The PDK used here is ASAP7 with modified .lib files: the timing, capacitance and power values were changed, while the .lef, .gds and wire RC files are unchanged. All results below are for the modified .lib, and differ from what the original PDK gives.

==> config.mk <==
export PLATFORM = asap7
export DESIGN_NAME = fetch_unit
export DESIGN_NICKNAME = d
export VERILOG_FILES = /design/src/rtl/fetch_unit.sv
export SDC_FILE = /design/constraint.sdc
export NUM_CORES = 1
export LEC_CHECK = 0
export BUFFER_PORTS_ARGS = -buffer_cell BUFx2_ASAP7_75t_R
export CORE_MARGIN = 1.5
export CORE_UTILIZATION = 50
export CORNER = WC
export DETAILED_ROUTE_END_ITERATION = 7
export GPL_ROUTABILITY_DRIVEN = 0
export PLACE_DENSITY = 0.78
export SETUP_SLACK_MARGIN = 5.0
export SYNTH_ARGS = -nofsm -noshare
export SYNTH_HDL_FRONTEND = slang
export SYNTH_SLANG_ARGS = --single-unit
export WC_NLDM_LIB_FILES = /design/modified/asap7sc7p5t_AO_RVT_SS_nldm_211120.lib /design/modified/asap7sc7p5t_INVBUF_RVT_SS_nldm_220122.lib /design/modified/asap7sc7p5t_OA_RVT_SS_nldm_211120.lib /design/modified/asap7sc7p5t_SIMPLE_RVT_SS_nldm_211120.lib /design/modified/asap7sc7p5t_SEQ_RVT_SS_nldm_220123.lib
==> constraint.sdc <==
# times in ps, capacitances in fF
create_clock -name i_clk -period 2340 [get_ports i_clk]
set_input_delay 702 -clock i_clk [delete_from_list [all_inputs] [get_ports i_clk]]
set_output_delay 702 -clock i_clk [all_outputs]
set_load 2 [all_outputs]
==> src/rtl/fetch_unit.sv <==
// fetch_unit: instruction-fetch stage of the single-cycle core.
// Owns the PC, fetches each instruction over a req/ack handshake, holds it
// for decode/execute and selects the next PC when execute completes.
// Optional feature macro: FETCH_ALIGN_CHECK_EN (misaligned next-PC -> fetch error).
//
// Handshake: in REQ, o_imem_req is high and o_imem_addr (== o_pc) is held
// constant; the memory completes the fetch by raising i_imem_ack together with
// i_imem_rdata for one cycle. i_imem_ack outside REQ and i_ex_done outside
// HOLD are ignored.

module fetch_unit #(
    parameter logic [31:0] RESET_PC    = 32'h0000_0000,
    parameter int          ACK_TIMEOUT = 16
) (
    input  logic        i_clk,
    input  logic        i_rst,
    output logic        o_imem_req,
    output logic [31:0] o_imem_addr,
    input  logic        i_imem_ack,
    input  logic [31:0] i_imem_rdata,
    output logic [31:0] o_inst,
    output logic        o_inst_valid,
    output logic [31:0] o_pc,
    output logic [31:0] o_pc4,
    input  logic        i_ex_done,
    input  logic        i_npc_op,
    input  logic        i_pc_sel,
    input  logic [31:0] i_imm,
    input  logic [31:0] i_alu_c,
    output logic        o_fetch_err,
    output logic [1:0]  o_state
);

    typedef enum logic [1:0] {
        S_REQ  = 2'd0,
        S_HOLD = 2'd1,
        S_ERR  = 2'd2
    } state_t;

    localparam logic [31:0] NOP_INST     = 32'h0000_0013;
    // Last counter value still allowed to wait; an ack here still wins.
    localparam logic [7:0]  TIMEOUT_LAST = 8'(ACK_TIMEOUT - 1);

    state_t      r_state;
    logic [31:0] r_pc;
    logic [31:0] r_inst;
    logic        r_inst_valid;
    logic        r_fetch_err;
    logic [7:0]  r_cnt;

    logic [31:0] w_npc_raw;
    logic [31:0] w_npc_aligned;
`ifdef FETCH_ALIGN_CHECK_EN
    logic        w_npc_misaligned;
`endif

    // Next-PC selection: JALR target beats PC+imm beats PC+4.
    always_comb begin
        w_npc_raw = r_pc + 32'd4;
        if (i_pc_sel) begin
            w_npc_raw = i_alu_c & ~32'h1;
        end else if (i_npc_op) begin
            w_npc_raw = r_pc + i_imm;
        end
    end

    assign w_npc_aligned = w_npc_raw & ~32'h3;
`ifdef FETCH_ALIGN_CHECK_EN
    assign w_npc_misaligned = (w_npc_raw != w_npc_aligned);
`endif

    // Fetch FSM: PC, held instruction, valid/error flags and timeout counter.
    always_ff @(posedge i_clk) begin
        if (i_rst) begin
            r_state      <= S_REQ;
            r_pc         <= RESET_PC;
            r_inst       <= NOP_INST;
            r_inst_valid <= 1'b0;
            r_fetch_err  <= 1'b0;
            r_cnt        <= 8'd0;
        end else begin
            case (r_state)
                S_REQ: begin
                    if (i_imem_ack) begin
                        r_inst       <= i_imem_rdata;
                        r_inst_valid <= 1'b1;
                        r_cnt        <= 8'd0;
                        r_state      <= S_HOLD;
                    end else if (r_cnt == TIMEOUT_LAST) begin
                        r_cnt        <= 8'd0;
                        r_fetch_err  <= 1'b1;
                        r_state      <= S_ERR;
                    end else begin
                        r_cnt        <= r_cnt + 8'd1;
                    end
                end
                S_HOLD: begin
                    if (i_ex_done) begin
                        r_inst_valid <= 1'b0;
`ifdef FETCH_ALIGN_CHECK_EN
                        if (w_npc_misaligned) begin
                            // Keep the faulting instruction's address in r_pc.
                            r_fetch_err <= 1'b1;
                            r_state     <= S_ERR;
                        end else begin
                            r_pc    <= w_npc_aligned;
                            r_state <= S_REQ;
                        end
`else
                        r_pc    <= w_npc_aligned;
                        r_state <= S_REQ;
`endif
                    end
                end
                S_ERR: begin
                    r_inst_valid <= 1'b0;
                    r_fetch_err  <= 1'b1;
                end
                default: begin
                    r_inst_valid <= 1'b0;
                    r_fetch_err  <= 1'b1;
                    r_state      <= S_ERR;
                end
            endcase
        end
    end

    // Request is suppressed while reset is held so the reset cycle never fetches.
    assign o_imem_req   = (r_state == S_REQ) && !i_rst;
    assign o_imem_addr  = r_pc;
    assign o_inst       = r_inst;
    assign o_inst_valid = r_inst_valid;
    assign o_pc         = r_pc;
    assign o_pc4        = r_pc + 32'd4;
    assign o_fetch_err  = r_fetch_err;
    assign o_state      = r_state;

endmodule

==> asap7_excerpts/config.mk <==
# Excerpt of asap7/config.mk
# The design's config.mk overrides what is set with ?=.
export DONT_USE_CELLS          = *x1p*_ASAP7* *xp*_ASAP7*
export DONT_USE_CELLS          += SDF* ICG*
export MIN_ROUTING_LAYER       ?= M2
export MIN_CLK_ROUTING_LAYER   ?= M4
export MAX_ROUTING_LAYER       ?= M7
==> asap7_excerpts/tech.lef <==
# Excerpt of asap7/lef/asap7_tech_1x_201209.lef
LAYER M1
  TYPE ROUTING ;
  DIRECTION VERTICAL ;
  PITCH 0.036 ;
  WIDTH 0.018 ;
END M1
LAYER M2
  TYPE ROUTING ;
  DIRECTION HORIZONTAL ;
  WIDTH 0.018 ;
  PITCH 0.045 0.036 ;
END M2
LAYER M3
  TYPE ROUTING ;
  DIRECTION VERTICAL ;
  PITCH 0.036 ;
  WIDTH 0.018 ;
END M3
LAYER M4
  TYPE ROUTING ;
  DIRECTION HORIZONTAL ;
  PITCH 0.048 ;
  WIDTH 0.024 ;
END M4
LAYER M5
  TYPE ROUTING ;
  DIRECTION VERTICAL ;
  PITCH 0.048 ;
  WIDTH 0.024 ;
END M5
LAYER M6
  TYPE ROUTING ;
  DIRECTION HORIZONTAL ;
  PITCH 0.064 ;
  WIDTH 0.032 ;
END M6
LAYER M7
  TYPE ROUTING ;
  DIRECTION VERTICAL ;
  PITCH 0.064 ;
  WIDTH 0.032 ;
  TYPE ROUTING ;
  DIRECTION VERTICAL ;
END M7
# Excerpt of asap7/lef/asap7sc7p5t_28_R_1x_220121a.lef
SITE asap7sc7p5t
  CLASS CORE ;
  SIZE 0.054 BY 0.270 ;
END asap7sc7p5t
==> asap7_excerpts/setRC.tcl <==
# Excerpt of asap7/setRC.tcl
# kohm/um and fF/um, for estimates until the routed wires are extracted.
set_layer_rc -layer M2 -resistance 4.62311E-02 -capacitance 1.84542E-01
set_layer_rc -layer M3 -resistance 3.63251E-02 -capacitance 1.53955E-01
set_layer_rc -layer M4 -resistance 2.03083E-02 -capacitance 1.89434E-01
set_layer_rc -layer M5 -resistance 1.93005E-02 -capacitance 1.71593E-01
set_layer_rc -layer M6 -resistance 1.18619E-02 -capacitance 1.76146E-01
set_layer_rc -layer M7 -resistance 1.25311E-02 -capacitance 1.47030E-01
set_wire_rc -signal -resistance 3.23151E-02 -capacitance 1.73323E-01
set_wire_rc -clock -resistance 5.13971E-02 -capacitance 1.44549E-01
==> asap7_excerpts/modified/cells.lib <==
/* modified .lib (not the original values) */
/* An excerpt, not the whole library; the values are the modified ones that the flow read. Cells:
   for some kinds of gate, the type with the most instances after synthesis (run 1). Some cells of
   the worst setup path after synthesis (run 1) are included. Some of that path's arcs have their
   delay table, with only the index points near the path's slews and loads. Further tables are
   examples, with their first few index points only. All files have the units and conditions of the
   first. Everything else is left out. */
/* /design/modified/asap7sc7p5t_AO_RVT_SS_nldm_211120.lib (modified) */
library (asap7sc7p5t_AO_RVT_SS_nldm_211120) {
  delay_model : table_lookup;
  capacitive_load_unit (1,ff);
  leakage_power_unit : "1pW";
  time_unit : "1ps";
  voltage_unit : "1V";
  nom_voltage : 0.63;
  lu_table_template (delay_template_7x7_x1) {
    variable_1 : input_net_transition;
    variable_2 : total_output_net_capacitance;
  }
  cell (AO21x1_ASAP7_75t_R) {
    area : 0.08748;
    leakage_power () {
      value : 893.519;
    }
    pin (Y) {
      direction : output;
      function : "(A1 * A2) + (B)";
      timing () {
        related_pin : "A1";
        timing_sense : positive_unate;
        timing_type : combinational;
        cell_rise (delay_template_7x7_x1) {
          index_1 ("5, 10");
          index_2 ("0.72, 1.44, 2.88");
          values ( \
            "20.1149, 24.3952, 32.2813", \
            "21.1443, 25.4271, 33.312" \
          );
        }
      }
    }
    pin (A1) {
      direction : input;
      capacitance : 0.4682;
      rise_capacitance : 0.4682;
      fall_capacitance : 0.461425;
    }
    pin (A2) {
      direction : input;
      capacitance : 0.480709;
      rise_capacitance : 0.480493;
      fall_capacitance : 0.480709;
    }
    pin (B) {
      direction : input;
      capacitance : 0.481518;
      rise_capacitance : 0.47806;
      fall_capacitance : 0.481518;
    }
  }
}
/* /design/modified/asap7sc7p5t_INVBUF_RVT_SS_nldm_220122.lib (modified) */
library (asap7sc7p5t_INVBUF_RVT_SS_nldm_211120) {
  lu_table_template (delay_template_7x7_x1) {
    variable_1 : input_net_transition;
    variable_2 : total_output_net_capacitance;
  }
  power_lut_template (power_template_7x7_x1) {
    variable_1 : input_transition_time;
    variable_2 : total_output_net_capacitance;
  }
  cell (BUFx2_ASAP7_75t_R) {
    area : 0.0729;
    leakage_power () {
      value : 999.527;
    }
    pin (Y) {
      direction : output;
      function : "A";
      timing () {
        related_pin : "A";
        timing_sense : positive_unate;
        timing_type : combinational;
        cell_rise (delay_template_7x7_x1) {
          index_1 ("5, 10, 20, 40, 80");
          index_2 ("2.88, 5.76, 11.52");
          values ( \
            "35.3487, 46.8448, 69.0764", \
            "37.6345, 49.0123, 71.3411", \
            "41.8528, 53.3595, 75.6007", \
            "49.9751, 61.4925, 83.6339", \
            "62.2804, 73.9487, 96.2462" \
          );
        }
      }
      internal_power () {
        related_pin : "A";
        rise_power (power_template_7x7_x1) {
          index_1 ("5, 10, 20");
          index_2 ("1.44, 2.88");
          values ( \
            "0.0835297, 0.0873343", \
            "0.082375, 0.0860521", \
            "0.0798344, 0.0829502" \
          );
        }
      }
    }
    pin (A) {
      direction : input;
      capacitance : 0.34442;
      rise_capacitance : 0.34442;
      fall_capacitance : 0.344335;
    }
  }
  cell (INVx1_ASAP7_75t_R) {
    area : 0.04374;
    leakage_power () {
      value : 353.579;
    }
    pin (Y) {
      direction : output;
      function : "!A";
      timing () {
        related_pin : "A";
        timing_sense : negative_unate;
        timing_type : combinational;
        cell_rise (delay_template_7x7_x1) {
          index_1 ("5, 10, 20");
          index_2 ("0.72, 1.44");
          values ( \
            "10.1348, 14.9158", \
            "11.9396, 16.7536", \
            "15.5142, 20.4294" \
          );
        }
      }
    }
    pin (A) {
      direction : input;
      capacitance : 0.387773;
      rise_capacitance : 0.387773;
      fall_capacitance : 0.387335;
    }
  }
}
/* /design/modified/asap7sc7p5t_OA_RVT_SS_nldm_211120.lib (modified) */
library (asap7sc7p5t_OA_RVT_SS_nldm_211120) {
  lu_table_template (delay_template_7x7_x1) {
    variable_1 : input_net_transition;
    variable_2 : total_output_net_capacitance;
  }
  cell (OA211x2_ASAP7_75t_R) {
    area : 0.11664;
    leakage_power () {
      value : 1055.02;
    }
    pin (Y) {
      direction : output;
      function : "(A1 * B * C) + (A2 * B * C)";
      timing () {
        related_pin : "A1";
        timing_sense : positive_unate;
        timing_type : combinational;
        cell_rise (delay_template_7x7_x1) {
          index_1 ("5, 10");
          index_2 ("1.44, 2.88");
          values ( \
            "30.2671, 35.4867", \
            "31.3771, 36.5839" \
          );
        }
      }
    }
    pin (A1) {
      direction : input;
      capacitance : 0.457043;
      rise_capacitance : 0.454555;
      fall_capacitance : 0.457043;
    }
    pin (A2) {
      direction : input;
      capacitance : 0.486217;
      rise_capacitance : 0.486217;
      fall_capacitance : 0.485763;
    }
    pin (B) {
      direction : input;
      capacitance : 0.368591;
      rise_capacitance : 0.368591;
      fall_capacitance : 0.363534;
    }
    pin (C) {
      direction : input;
      capacitance : 0.378908;
      rise_capacitance : 0.378908;
      fall_capacitance : 0.371952;
    }
  }
}
/* /design/modified/asap7sc7p5t_SIMPLE_RVT_SS_nldm_211120.lib (modified) */
library (asap7sc7p5t_SIMPLE_RVT_SS_nldm_211120) {
  lu_table_template (delay_template_7x7_x1) {
    variable_1 : input_net_transition;
    variable_2 : total_output_net_capacitance;
  }
  power_lut_template (power_template_7x7_x1) {
    variable_1 : input_transition_time;
    variable_2 : total_output_net_capacitance;
  }
  cell (AND2x2_ASAP7_75t_R) {
    area : 0.08748;
    leakage_power () {
      value : 1580.92;
    }
    pin (Y) {
      direction : output;
      function : "(A * B)";
      timing () {
        related_pin : "A";
        timing_sense : positive_unate;
        timing_type : combinational;
        cell_rise (delay_template_7x7_x1) {
          index_1 ("5, 10");
          index_2 ("1.44, 2.88");
          values ( \
            "23.2319, 27.8902", \
            "24.4026, 29.0586" \
          );
        }
      }
    }
    pin (A) {
      direction : input;
      capacitance : 0.393796;
      rise_capacitance : 0.393796;
      fall_capacitance : 0.384696;
    }
    pin (B) {
      direction : input;
      capacitance : 0.431541;
      rise_capacitance : 0.431101;
      fall_capacitance : 0.431541;
    }
  }
  cell (MAJx2_ASAP7_75t_R) {
    area : 0.13122;
    leakage_power () {
      value : 1479.86;
    }
    pin (Y) {
      direction : output;
      function : "(A * B) + (A * C) + (B * C)";
      timing () {
        related_pin : "A";
        timing_sense : positive_unate;
        timing_type : combinational;
        cell_rise (delay_template_7x7_x1) {
          index_1 ("5, 10, 20");
          index_2 ("1.44, 2.88, 5.76");
          values ( \
            "42.8085, 50.7593, 64.5278", \
            "44.8678, 52.7965, 66.5817", \
            "49.1839, 57.0951, 70.8542" \
          );
        }
      }
    }
    pin (A) {
      direction : input;
      capacitance : 0.489174;
      rise_capacitance : 0.488923;
      fall_capacitance : 0.489174;
    }
    pin (B) {
      direction : input;
      capacitance : 0.920682;
      rise_capacitance : 0.91329;
      fall_capacitance : 0.920682;
    }
    pin (C) {
      direction : input;
      capacitance : 0.776706;
      rise_capacitance : 0.776706;
      fall_capacitance : 0.775204;
    }
  }
  cell (NAND2x1_ASAP7_75t_R) {
    area : 0.08748;
    leakage_power () {
      value : 550.746;
    }
    pin (Y) {
      direction : output;
      function : "(!A) + (!B)";
      timing () {
        related_pin : "A";
        timing_sense : negative_unate;
        timing_type : combinational;
        cell_rise (delay_template_7x7_x1) {
          index_1 ("5, 10");
          index_2 ("0.72, 1.44, 2.88");
          values ( \
            "14.1904, 18.69, 27.4996", \
            "15.7491, 20.2874, 29.1335" \
          );
        }
      }
    }
    pin (A) {
      direction : input;
      capacitance : 0.656678;
      rise_capacitance : 0.656678;
      fall_capacitance : 0.633618;
    }
    pin (B) {
      direction : input;
      capacitance : 0.656355;
      rise_capacitance : 0.65629;
      fall_capacitance : 0.656355;
    }
  }
  cell (NOR2x1_ASAP7_75t_R) {
    area : 0.08748;
    leakage_power () {
      value : 486.911;
    }
    pin (Y) {
      direction : output;
      function : "(!A * !B)";
      timing () {
        related_pin : "A";
        timing_sense : negative_unate;
        timing_type : combinational;
        cell_fall (delay_template_7x7_x1) {
          index_1 ("40, 80, 160");
          index_2 ("0.72, 1.44, 2.88");
          values ( \
            "35.4881, 42.5174, 53.9403", \
            "48.8734, 58.321, 73.7944", \
            "67.9776, 81.013, 102.777" \
          );
        }
      }
    }
    pin (A) {
      direction : input;
      capacitance : 0.695752;
      rise_capacitance : 0.675688;
      fall_capacitance : 0.695752;
    }
    pin (B) {
      direction : input;
      capacitance : 0.707184;
      rise_capacitance : 0.707184;
      fall_capacitance : 0.705909;
    }
  }
  cell (OR3x1_ASAP7_75t_R) {
    area : 0.08748;
    leakage_power () {
      value : 817.183;
    }
    pin (Y) {
      direction : output;
      function : "(A) + (B) + (C)";
      timing () {
        related_pin : "A";
        timing_sense : positive_unate;
        timing_type : combinational;
        cell_rise (delay_template_7x7_x1) {
          index_1 ("5, 10");
          index_2 ("0.72, 1.44, 2.88");
          values ( \
            "19.0583, 23.8864, 33.1382", \
            "20.786, 25.6379, 34.9332" \
          );
        }
      }
    }
    pin (A) {
      direction : input;
      capacitance : 0.417376;
      rise_capacitance : 0.417376;
      fall_capacitance : 0.416814;
    }
    pin (B) {
      direction : input;
      capacitance : 0.388286;
      rise_capacitance : 0.383275;
      fall_capacitance : 0.388286;
    }
    pin (C) {
      direction : input;
      capacitance : 0.388682;
      rise_capacitance : 0.381892;
      fall_capacitance : 0.388682;
    }
  }
  cell (TIELOx1_ASAP7_75t_R) {
    area : 0.04374;
    leakage_power () {
      value : 1.09042;
    }
    pin (L) {
      direction : output;
      function : "0";
    }
  }
  cell (XNOR2x2_ASAP7_75t_R) {
    area : 0.16038;
    leakage_power () {
      value : 1771.18;
    }
    pin (Y) {
      direction : output;
      function : "(A * B) + (!A * !B)";
      timing () {
        related_pin : "A";
        timing_sense : positive_unate;
        timing_type : combinational;
        when : "B";
        cell_rise (delay_template_7x7_x1) {
          index_1 ("5, 10");
          index_2 ("1.44, 2.88, 5.76");
          values ( \
            "27.392, 32.4472, 41.1817", \
            "28.5288, 33.5858, 42.3212" \
          );
        }
      }
      internal_power () {
        related_pin : "B";
        when : "!A";
        rise_power (power_template_7x7_x1) {
          index_1 ("5, 10, 20");
          index_2 ("1.44, 2.88");
          values ( \
            "0.299838, 0.304116", \
            "0.297095, 0.301282", \
            "0.294388, 0.2986" \
          );
        }
      }
    }
    pin (A) {
      direction : input;
      capacitance : 0.902191;
      rise_capacitance : 0.901377;
      fall_capacitance : 0.902191;
    }
    pin (B) {
      direction : input;
      capacitance : 0.858791;
      rise_capacitance : 0.858791;
      fall_capacitance : 0.773648;
    }
  }
}
/* /design/modified/asap7sc7p5t_SEQ_RVT_SS_nldm_220123.lib (modified) */
library (asap7sc7p5t_SEQ_RVT_SS_nldm_220123) {
  lu_table_template (delay_template_7x7) {
    variable_1 : input_net_transition;
    variable_2 : total_output_net_capacitance;
  }
  power_lut_template (passive_power_template_7x1) {
    variable_1 : input_transition_time;
  }
  cell (DFFHQNx1_ASAP7_75t_R) {
    area : 0.2916;
    leakage_power () {
      value : 1700.05;
    }
    pin (QN) {
      direction : output;
      function : "IQN";
      timing () {
        related_pin : "CLK";
        timing_sense : non_unate;
        timing_type : rising_edge;
        cell_rise (delay_template_7x7) {
          index_1 ("5, 10, 20");
          index_2 ("0.72, 1.44, 2.88");
          values ( \
            "75.0939, 83.4228, 97.061", \
            "77.0635, 85.3868, 99.0314", \
            "81.075, 89.3929, 103.032" \
          );
        }
      }
    }
    pin (CLK) {
      direction : input;
      capacitance : 0.30818;
      rise_capacitance : 0.308131;
      fall_capacitance : 0.30818;
      internal_power () {
        when : "(!D * !QN)";
        fall_power (passive_power_template_7x1) {
          index_1 ("5, 10");
          values ( \
            "0.34299, 0.341391" \
          );
        }
      }
    }
    pin (D) {
      direction : input;
      capacitance : 0.362061;
      rise_capacitance : 0.362061;
      fall_capacitance : 0.357873;
    }
    ff (IQN,IQNN) {
      clocked_on : "CLK";
      next_state : "!D";
    }
  }
}
The following results are with the modified .lib, not the original.
# The excerpt's cells in the synthesized netlist (run 1)
[synth_cells_by_type]
columns = ["lib_cell", "n", "area_um2"]
rows = [
  ["BUFx2", 133, 9.696],
  ["INVx1", 101, 4.418],
  ["DFFHQNx1", 74, 21.578],
  ["AND2x2", 67, 5.861],
  ["NAND2x1", 63, 5.511],
  ["AO21x1", 60, 5.249],
  ["XNOR2x2", 59, 9.462],
  ["OA211x2", 59, 6.882],
  ["OR3x1", 32, 2.799],
  ["NOR2x1", 27, 2.362],
  ["MAJx2", 10, 1.312],
  ["TIELOx1", 1, 0.044],
  ["types not in the excerpt (27)", 220, 26.769],
  ["all cells", 906, 101.943],
]

# Cell delays on the worst setup path before layout (run 1)
# Ideal clock, no wire load.
[synth_launch]
path_kind = "in2out"
input_arrival_ps = 702.0
[synth_arcs]
columns = ["lib_cell", "pins", "edges", "input_transition_ps", "load_cap_fF", "cell_delay_ps", "t_out_ps"]
rows = [
  ["BUFx2", "A to Y", "rise to rise", 0.0, 5.41, 43.3, 745.3],
  ["BUFx2", "A to Y", "rise to rise", 52.2, 6.34, 67.5, 812.8],
  ["NOR2x1", "A to Y", "rise to fall", 60.5, 2.00, 55.9, 868.7],
]
[synth_capture]
arrival_time_ps = 868.7
required_time_ps = 1638.0
path_slack_ps = 769.3

The following results are with the modified .lib, not the original.
==> results of run 1 <==
layout by cell type, fill, tap and decap left out, types with 30 or more instances in the layout:
cell type	synthesis	final
AND2x2	67	67
AND3x1	32	32
AO21x1	60	60
BUFx2	133	224
DFFHQNx1	74	74
INVx1	101	99
NAND2x1	63	63
OA211x2	59	59
OA21x2	30	30
OR3x1	32	32
XNOR2x2	59	59
worst max-delay path by stage:
stage | from | end | depth (start not counted)
after floorplan | i_rst | o_imem_req | 3
after global placement | i_rst | o_imem_req | 4
after detailed placement | i_rst | o_imem_req | 4
after CTS | i_rst | o_imem_req | 4
after global routing | i_rst | o_imem_req | 4
final | i_rst | o_imem_req | 4
power groups by stage:
stage	Sequential (uW)	Clock, uW	Combinational (uW)
after floorplan	26.0	0	20.6
after global placement	26.8	0	24.7
after detailed placement	26.8	0	24.8
after CTS	25.9	16.3	25.0
after global routing	26.0	17.4	26.4
final	25.9	16.1	24.8
registers in the layout (all words and copies together) (netlist names):
register	flops
r_cnt	8
o_inst	32
o_fetch_err	1
o_inst_valid	1
o_imem_addr	30
o_state	2
logic make-up (layout without fill, tap and decap cells):
| kind of cell | count (synthesis) | count (layout) | synth area share (%) |
|---|---|---|---|
| xor+xnor | 73 | 73 | 11.5 |
| simple gates | 281 | 281 | 24.8 |
| buf+inv | 242 | 349 | 14.9 |
| compound gates | 224 | 224 | 26.1 |
| other cells | 1 | 6 | 0.0429 |
| flops | 74 | 74 | 21.2 |
| fa+ha+maj | 11 | 11 | 1.49 |
per-layer routing:
metal / up-vias / wire [um]
M1: 3190 / -
M2: 4235 / 973
M3: 552 / 1080
M4: 148 / 287
M5: 4 / 173
M6: 0 / 0
M7: - / 0
synthesized netlist by cell type, types with 3 or more instances:
| cell type | instances |
|---|---|
| AOI211x1 | 9 |
| OAI21x1 | 12 |
| AO21x1 | 60 |
| DFFHQNx1 | 74 |
| MAJx2 | 10 |
| AND3x1 | 32 |
| AND4x1 | 11 |
| NAND2x1 | 63 |
| OA31x2 | 5 |
| OA211x2 | 59 |
| AOI21x1 | 4 |
| AO211x2 | 3 |
| NOR2x1 | 27 |
| BUFx2 | 133 |
| XNOR2x2 | 59 |
| AO31x2 | 4 |
| AO221x1 | 11 |
| OR4x1 | 11 |
| AO222x2 | 3 |
| XOR2x2 | 13 |
| BUFx6f | 6 |
| AND2x2 | 67 |
| OA21x2 | 30 |
| AO32x1 | 9 |
| INVx1 | 101 |
| OR5x1 | 4 |
| AO22x1 | 13 |
| OR3x1 | 32 |
| OR2x2 | 29 |
critical path: stages:
cell	delay [ps]
BUFx2	24
BUFx6f	44
NOR2x1	43
BUFx2	51
layout make-up:
class	instances	share of cell area [%]
repair buffers	232	15.3
clock buffers	10	1.19
tie cells	6	0.229
clock inverters	6	0.943
flip-flops and latches	74	18.9
inverters	101	3.89
multi-input cells	589	57.0
well taps	104	2.65
metrics by stage:
step                cell area [um2]  utilization (%)  cells  setup slack, ps  hold WS (ps)
floorplan                       102                -    911              769          74.3
global placement                112             55.9   1106              766          77.2
detailed placement              112             55.9   1106              766          80.3
CTS                             114             57.2   1122              766          80.7
global route                    114             57.2   1122              753          84.6
finish                          114             57.2   1122              761          79.8
==> flow_metrics.tcl, run 1 <==
set metrics [dict create \
    drtIter0Drc 176 \
    ios 235 \
    grt.busiest_layer "M2" \
    die_w_um 17.3 \
    clkPwrFrac_pct 24.1 \
    whs_endpoint "o_fetch_err" \
    grt_setup_unrepaired "no" \
    port_buffers 224 \
    ys_types 39 \
    post-cts-setup-buffers 0 \
    ys_seq_elements 74 \
    ys_seq_area_share_pct 21.2 \
    gr-total-overflow 0 \
    syn_avg_cell_area_um2 0.113 \
    fin_crit_ps 1579 \
    fin_nets 1116 \
    start_util_pct 50.9 \
    wl_per_cell_um 2.24 \
    die_height_um 17.3 \
    groute.usage.overall_pct 9.91 \
    seq_power_share_pct 38.8 \
    fillers 1133 \
    cts.sinks 74 \
    relSlewSlack_pct 42.7 \
    ir_drop_mv 0.215 \
    grt_max_degree 63 \
    clock_latency_ps 109 \
    dpl.hpwl_mm 1.93 \
    worst_ep_required_time_ps 1638 \
    startpoint_type "input pin" \
    m2_usage_pct 23.2 \
    finalSetupViolCount 0 \
    max_freq_mhz 633 \
    p_leak_uw 0.841 \
    ctsLongestPathBuffers 2 \
    worstHoldPathCells 1 \
    post-route-period-util_pct 67.5 \
    fp.dieArea_um2 299 \
    cap_violations 0 \
    m4_usage_pct 3.20 \
    syn2layout_area_growth_pct 12.2 \
    layout-drive-gt1-share_pct 52.5 \
    worstRegToRegCells 10 \
    skew_ps 7.28 \
    worst_r2r_endpoint "o_imem_addr[30]" \
    crit_path_max_fanout 23 \
    rrSetupSlack_ps 1600 \
    grt_pass1_vias 7458 \
    multi_input_area_um2 65.2 \
    postSynth.asyncResetShare_pct 0 \
    via_per_inst 7.25 \
    tritoncts "built" \
    synth_flop_cell "DFFHQNx1" \
    syn_area_um2 102 \
    power_uw 66.7 \
    critical_path_class "input pin to output pin" \
    p_int_uw 41.1 \
    grtUsagem3_pct 17.8 \
    crit_arrival_ps 877 \
    vias 8129 \
    cts_buffers 9 \
    synthTopCellsByArea "DFFHQNx1 (21%), BUFx2 (9.5%), XNOR2x2 (9.3%)" \
    r2r_start "o_imem_addr[5]" \
    min_from "o_fetch_err" \
    clockRootBuffer "BUFx4" \
    drc 0 \
    clkTransAtPathRegs_ps 40 \
    p_sw_uw 24.8 \
    htree_levels 3 \
    synthCells 906 \
    swShare_pct 37.1 \
    cts_hold_buffers 0 \
    rows 52 \
    hold_violations 0 \
    status "completed" \
    antenna_left 0 \
    synth_top_area_cell "DFFHQNx1" \
    seq_area_um2 21.6 \
    core-area_um2 200 \
    yosys.area.top_type_share_pct 21.2 \
    yosysWarnings 1 \
    setup_tns_ps 0 \
    totalWireLength_mm 2.51 \
    combPwrFrac_pct 37.2 \
    insertedDiodeCount 0 \
    hold_path.class "flop to flop" \
    p_per_area_nw_per_um2 583 \
    cts_resized 0 \
    tightest_slew_ps 183 \
    critPathCaptureType "output pin" \
    grt_pass1_wl_mm 3.89 \
    drv_slew 0 \
    firstDrtPassIters 4 \
]
No activity file was read; power rests on OpenSTA's default activity.
==> run 2: changes to the inputs <==
==> constraint.sdc (replaced) <==
# times in ps, capacitances in fF
create_clock -name i_clk -period 1600 [get_ports i_clk]
set_input_delay 480 -clock i_clk [delete_from_list [all_inputs] [get_ports i_clk]]
set_output_delay 480 -clock i_clk [all_outputs]
set_load 2 [all_outputs]
The following results are with the modified .lib, not the original.
==> flow_metrics.tcl, run 2 (synthesized netlist as in run 1, its figures left out) <==
set metrics [dict create \
    status "completed" \
    whs_endpoint "o_fetch_err" \
    insertedDiodeCount 0 \
    wl_per_cell_um 2.25 \
    post-route-period-util_pct 78.2 \
    fin_nets 1116 \
    ir_drop_mv 0.326 \
    core-area_um2 200 \
    rows 52 \
    grt_setup_unrepaired "no" \
    die_w_um 17.3 \
    setup_tns_ps 0 \
    layout-drive-gt1-share_pct 52.5 \
    cap_violations 0 \
    groute.usage.overall_pct 9.83 \
    worst_r2r_endpoint "o_imem_addr[30]" \
    vias 8167 \
    post-cts-setup-buffers 0 \
    largest_reg_flops 32 \
    critPathCaptureType "output pin" \
    swShare_pct 37.3 \
    skew_ps 8.31 \
    relSlewSlack_pct 41.8 \
    final_cell_mix "BUFx2 (224), INVx1 (99), DFFHQNx1 (74), AND2x2 (67), NAND2x1 (63)" \
    tightest_slew_ps 186 \
    clock_latency_ps 108 \
    grt_max_degree 63 \
    grt_pass1_vias 7444 \
    p_leak_uw 0.841 \
    worst_ep_required_time_ps 1120 \
    mostFrequentLayoutCell "BUFx2" \
    totalWireLength_mm 2.52 \
    placed_cells 1106 \
    gr-total-overflow 0 \
    tritoncts "built" \
    drtIter0Drc 167 \
    drc 0 \
    firstDrtPassIters 4 \
    syn2layout_area_growth_pct 12.2 \
    multi_input_area_um2 65.2 \
    port_buffers 224 \
    fin_crit_ps 1251 \
    min_from "o_fetch_err" \
    r2r_start "o_imem_addr[5]" \
    cts_resized 0 \
    via_per_inst 7.28 \
    p_sw_uw 36.2 \
    cts_hold_buffers 0 \
    seq_area_um2 21.6 \
    drt-m2-wl_um 976 \
    startpoint_type "flop" \
    critical_path_class "flop to output pin" \
    dpl.hpwl_mm 1.92 \
    worstRegToRegCells 10 \
    grt_pass1_wl_mm 3.85 \
    combPwrFrac_pct 37.0 \
    ctsLongestPathBuffers 2 \
    cts.sinks 74 \
    fp.dieArea_um2 299 \
    hold_violations 0 \
    clockRootBuffer "BUFx4" \
    p_int_uw 60.1 \
    finalSetupViolCount 0 \
    ios 235 \
    crit_path_max_fanout 7 \
    seq_power_share_pct 38.9 \
    wl_m4_um 276 \
    crit_arrival_ps 771 \
    max_freq_mhz 800 \
    worstHoldPathCells 1 \
    drv_slew 0 \
    route.m3.wl_mm 1.09 \
    clkPwrFrac_pct 24.1 \
    hold_path.class "flop to flop" \
    die_height_um 17.3 \
    htree_levels 3 \
    stdcell_count 1122 \
    rrSetupSlack_ps 855 \
    fillers 1105 \
    p_per_area_nw_per_um2 849 \
    start_util_pct 50.9 \
    antenna_left 0 \
    cts_buffers 9 \
    clkTransAtPathRegs_ps 40 \
]
-- run 2: routing by layer --
metal | part of all wire, % | up-vias | track usage, %
M1 | - | 3190 | -
M2 | 39 | 4243 | 22.7
M3 | 43 | 583 | 17.8
M4 | 11 | 151 | 3.20
M5 | 7.2 | 0 | 4.59
M6 | 0 | 0 | 0
M7 | 0 | - | 0
-- run 2: cell type report --
cell class / instances / area share [%]
multi-input combinational: 589 / 57.0
sequential: 74 / 18.9
clock inverter: 6 / 0.943
timing repair buffer: 232 / 15.3
clock buffer: 10 / 1.19
inverter: 101 / 3.89
tie: 6 / 0.229
tap: 104 / 2.65
-- run 2: stage by stage --
stage / power [uW] / hold slack, ps / cell area (um2) / utilization (%) / worst slack, ps
3_5_place_dp: 75.1 / 77.3 / 112 / 55.9 / 470
2_1_floorplan: 67.8 / 74.3 / 102 / - / 473
6_report: 97.2 / 76.3 / 114 / 57.2 / 349
4_1_cts: 97.7 / 77.7 / 114 / 57.2 / 346
3_3_place_gp: 74.9 / 77.2 / 112 / 55.9 / 472
5_1_grt: 101 / 81.8 / 114 / 57.2 / 326
-- run 2: how the worst max path moves through the flow --
stage,from,endpoint,cells after the start
after global placement,i_rst,o_imem_req,4
after detailed placement,o_imem_addr[5],o_pc4[31],7
final,o_imem_addr[5],o_pc4[31],7
after global routing,o_imem_addr[5],o_pc4[31],7
after floorplan,i_rst,o_imem_req,3
after CTS,o_imem_addr[5],o_pc4[31],7
-- run 2: power groups by stage --
| stage | registers (uW) | logic, uW | clock network, uW |
|---|---|---|---|
| floorplan | 38.0 | 29.8 | 0 |
| global placement | 39.1 | 35.8 | 0 |
| detailed placement | 39.1 | 36.0 | 0 |
| CTS | 37.8 | 36.1 | 23.7 |
| global route | 38.0 | 38.2 | 25.2 |
| finish | 37.8 | 36.0 | 23.4 |
-- run 2: worst max-delay path: stages, from the launching register on --
cell	delay [ps]
DFFHQNx1	122
OR5x1	110
OR4x1	101
OR3x1	90
OR5x1	96
OR4x1	66
XNOR2x2	41
BUFx2	37
==> run 3: changes to the inputs <==
--- a/config.mk
+++ b/config.mk
@@ -5,13 +5,14 @@
 export SDC_FILE = /design/constraint.sdc
 export NUM_CORES = 1
 export LEC_CHECK = 0
+export ABC_AREA = 1
 export BUFFER_PORTS_ARGS = -buffer_cell BUFx2_ASAP7_75t_R
 export CORE_MARGIN = 1.5
-export CORE_UTILIZATION = 50
+export CORE_UTILIZATION = 49
 export CORNER = WC
 export DETAILED_ROUTE_END_ITERATION = 7
 export GPL_ROUTABILITY_DRIVEN = 0
-export PLACE_DENSITY = 0.78
+export PLACE_DENSITY = 0.79
 export SETUP_SLACK_MARGIN = 5.0
 export SYNTH_ARGS = -nofsm -noshare
 export SYNTH_HDL_FRONTEND = slang
==> constraint.sdc (replaced) <==
# times in ps, capacitances in fF
create_clock -name i_clk -period 1010 [get_ports i_clk]
set_input_delay 303 -clock i_clk [delete_from_list [all_inputs] [get_ports i_clk]]
set_output_delay 303 -clock i_clk [all_outputs]
set_load 2 [all_outputs]
The following results are with the modified .lib, not the original.
==> flow_metrics.tcl, run 3 <==
set metrics [dict create \
    cp_top_family "simple AND/OR/NAND/NOR gates" \
    slowest_stage "DFFHQNx1" \
    multi_input_area_um2 68.0 \
    worst_ep_required_time_ps 707 \
    setup_tns_ps 0 \
    synth_top_area_cell "DFFHQNx1" \
    drv_slew 0 \
    clockRootBuffer "BUFx4" \
    synthTopCellsByArea "DFFHQNx1 (21%), AOI21x1 (12%), OA21x2 (11%)" \
    port_buffers 224 \
    syn_area_um2 103 \
    rows 53 \
    wl_m4_um 366 \
    yosys.area.top_type_share_pct 20.9 \
    ir_drop_mv 0.519 \
    place_ws_ps 229 \
    startpoint_type "flop" \
    tightest_slew_ps 254 \
    relSlewSlack_pct 20.5 \
    clock_latency_ps 108 \
    die_height_um 17.5 \
    fillers 1181 \
    mostFrequentLayoutCell "BUFx2" \
    skew_ps 9.16 \
    min_from "r_cnt[3]" \
    fin_nets 1215 \
    yosysWarnings 1 \
    fin_crit_ps 889 \
    critPathCaptureType "output pin" \
    vias 8484 \
    grt_pass1_wl_mm 4.12 \
    insertedDiodeCount 0 \
    status "completed" \
    whs_endpoint "r_cnt[3]" \
    worstHoldPathCells 2 \
    critical_path_class "flop to output pin" \
    largest_reg_flops 32 \
    postSynth.asyncResetShare_pct 0 \
    ys_seq_elements 74 \
    drtIter0Drc 168 \
    fin_area_um2 120 \
    r2r_start "o_imem_addr[2]" \
    post-cts-setup-buffers 0 \
    grt_pass1_vias 8096 \
    wl_per_cell_um 2.20 \
    syn_avg_cell_area_um2 0.109 \
    die_w_um 17.5 \
    worstRegToRegCells 11 \
    final_cell_mix "BUFx2 (224), INVx1 (141), OA21x2 (107), AOI21x1 (104), AND2x2 (88)" \
    route.m3.wl_mm 1.25 \
    ctsLongestPathBuffers 2 \
    max_freq_mhz 1120 \
    cp_cell_sequence "INVx8 > AND3x4 > AND3x1 > AND4x2 > NAND2x1 > INVx1 > NOR2x1 > BUFx2" \
    htree_levels 3 \
    synth_most_common_cell "INVx1" \
    core-area_um2 207 \
    seq_area_um2 21.6 \
    layout-drive-gt1-share_pct 47.7 \
    place_area_um2 118 \
    via_per_inst 6.94 \
    clkTransAtPathRegs_ps 45 \
    fp.dieArea_um2 307 \
    syn2layout_area_growth_pct 16.4 \
    ios 235 \
    slowest_delay_ps 142 \
    p_leak_uw 0.893 \
    antenna_left 0 \
    cts_buffers 9 \
    start_util_pct 49.9 \
    ys_seq_area_share_pct 20.9 \
    synthTopCellsByCount "INVx1 (145), OA21x2 (107), AOI21x1 (104)" \
    groute.usage.overall_pct 10.6 \
    finalSetupViolCount 0 \
    crit_arrival_ps 586 \
    cts_resized 0 \
    p_per_area_nw_per_um2 1360 \
    totalWireLength_mm 2.69 \
    cap_violations 0 \
    synthCells 948 \
    hold_violations 0 \
    power_uw 164 \
    cts.sinks 74 \
    finish.utilization_pct 58.1 \
    firstDrtPassIters 4 \
    dpl.hpwl_mm 2.19 \
    worst_r2r_endpoint "o_imem_addr[18]" \
    drt-m2-wl_um 912 \
    crit_buf_inv 3 \
    crit_path_max_fanout 8 \
    drc 0 \
    gr-total-overflow 0 \
    post-route-period-util_pct 88.0 \
    grt_setup_unrepaired "no" \
    cts_hold_buffers 0 \
    synth_flop_cell "DFFHQNx1" \
    fin_ws_ps 121 \
    highest_layer "M5" \
    tritoncts "built" \
    hold_path.class "flop to flop" \
    grt_max_degree 47 \
    rrSetupSlack_ps 510 \
    ys_types 36 \
]
## run 3: cell types whose count changed after synthesis, sizes merged, moves of 52 or more
cell,delta
OA21,+77
OA211,-55
AOI21,+100
BUF,-56
OAI21,+57
INV,+52
## run 3: logic make-up after synthesis
logic type / Yosys count / share of synthesized area [%]
XOR/XNOR: 61 / 9.46
AO/OA/AOI/OAI: 332 / 34.6
other: 1 / 0.0423
adder cells (fa/ha/maj): 1 / 0.197
AND/OR/NAND/NOR: 241 / 21.4
flip-flops: 74 / 20.9
buffers and inverters: 238 / 13.4
## run 3: through the flow
step,hold slack [ps],std cells
finish,92.7,1223
global placement,92.1,1207
global route,98.5,1223
detailed placement,92.1,1207
floorplan,88.8,953
CTS,93.7,1223
## run 3: how the worst max path moves through the flow
stage                              start    endpoint  slack [ps]  depth (start not counted)
after floorplan                    i_rst  o_imem_req         199                          5
after global placement             i_rst  o_imem_req         231                          5
after detailed placement           i_rst  o_imem_req         229                          5
after CTS                 o_imem_addr[3]   o_pc4[25]         118                          8
after global routing      o_imem_addr[3]   o_pc4[25]          96                          8
final                     o_imem_addr[3]   o_pc4[25]         121                          8
## run 3: metal layers
layer,up-vias,global-route usage [%]
M6,0,0
M2,4402,22.1
M1,3311,-
M7,-,0
M3,593,20.7
M5,0,3.97
M4,178,5.06
## run 3: final cells by class
cell class / instances / share of cell area, %
Inverter: 153 / 5.89
Multi-Input combinational cell: 635 / 56.5
Clock inverter: 5 / 0.787
Tap cell: 106 / 2.57
Sequential cell: 74 / 17.9
Timing Repair Buffer: 233 / 14.7
Clock buffer: 11 / 1.49
Tie cell: 6 / 0.218
## run 3: worst reg2reg max path, stage by stage (launching register included)
cell and delay, ps:
DFFHQNx1 112, INVx2 33, NAND2x1 29, INVx1 22, FAx1 73, OAI21x1 38, NAND2x1 36, NAND2x1 30
AO21x1 33, XNOR2x2 34, AOI21x1 13, OA21x2 28
## run 3: where the power goes
part           leakage [uW]  switching [uW]  internal [uW]
clock                0.0234            23.5           18.8
sequential            0.109            2.49           55.6
combinational         0.761            38.1           24.5
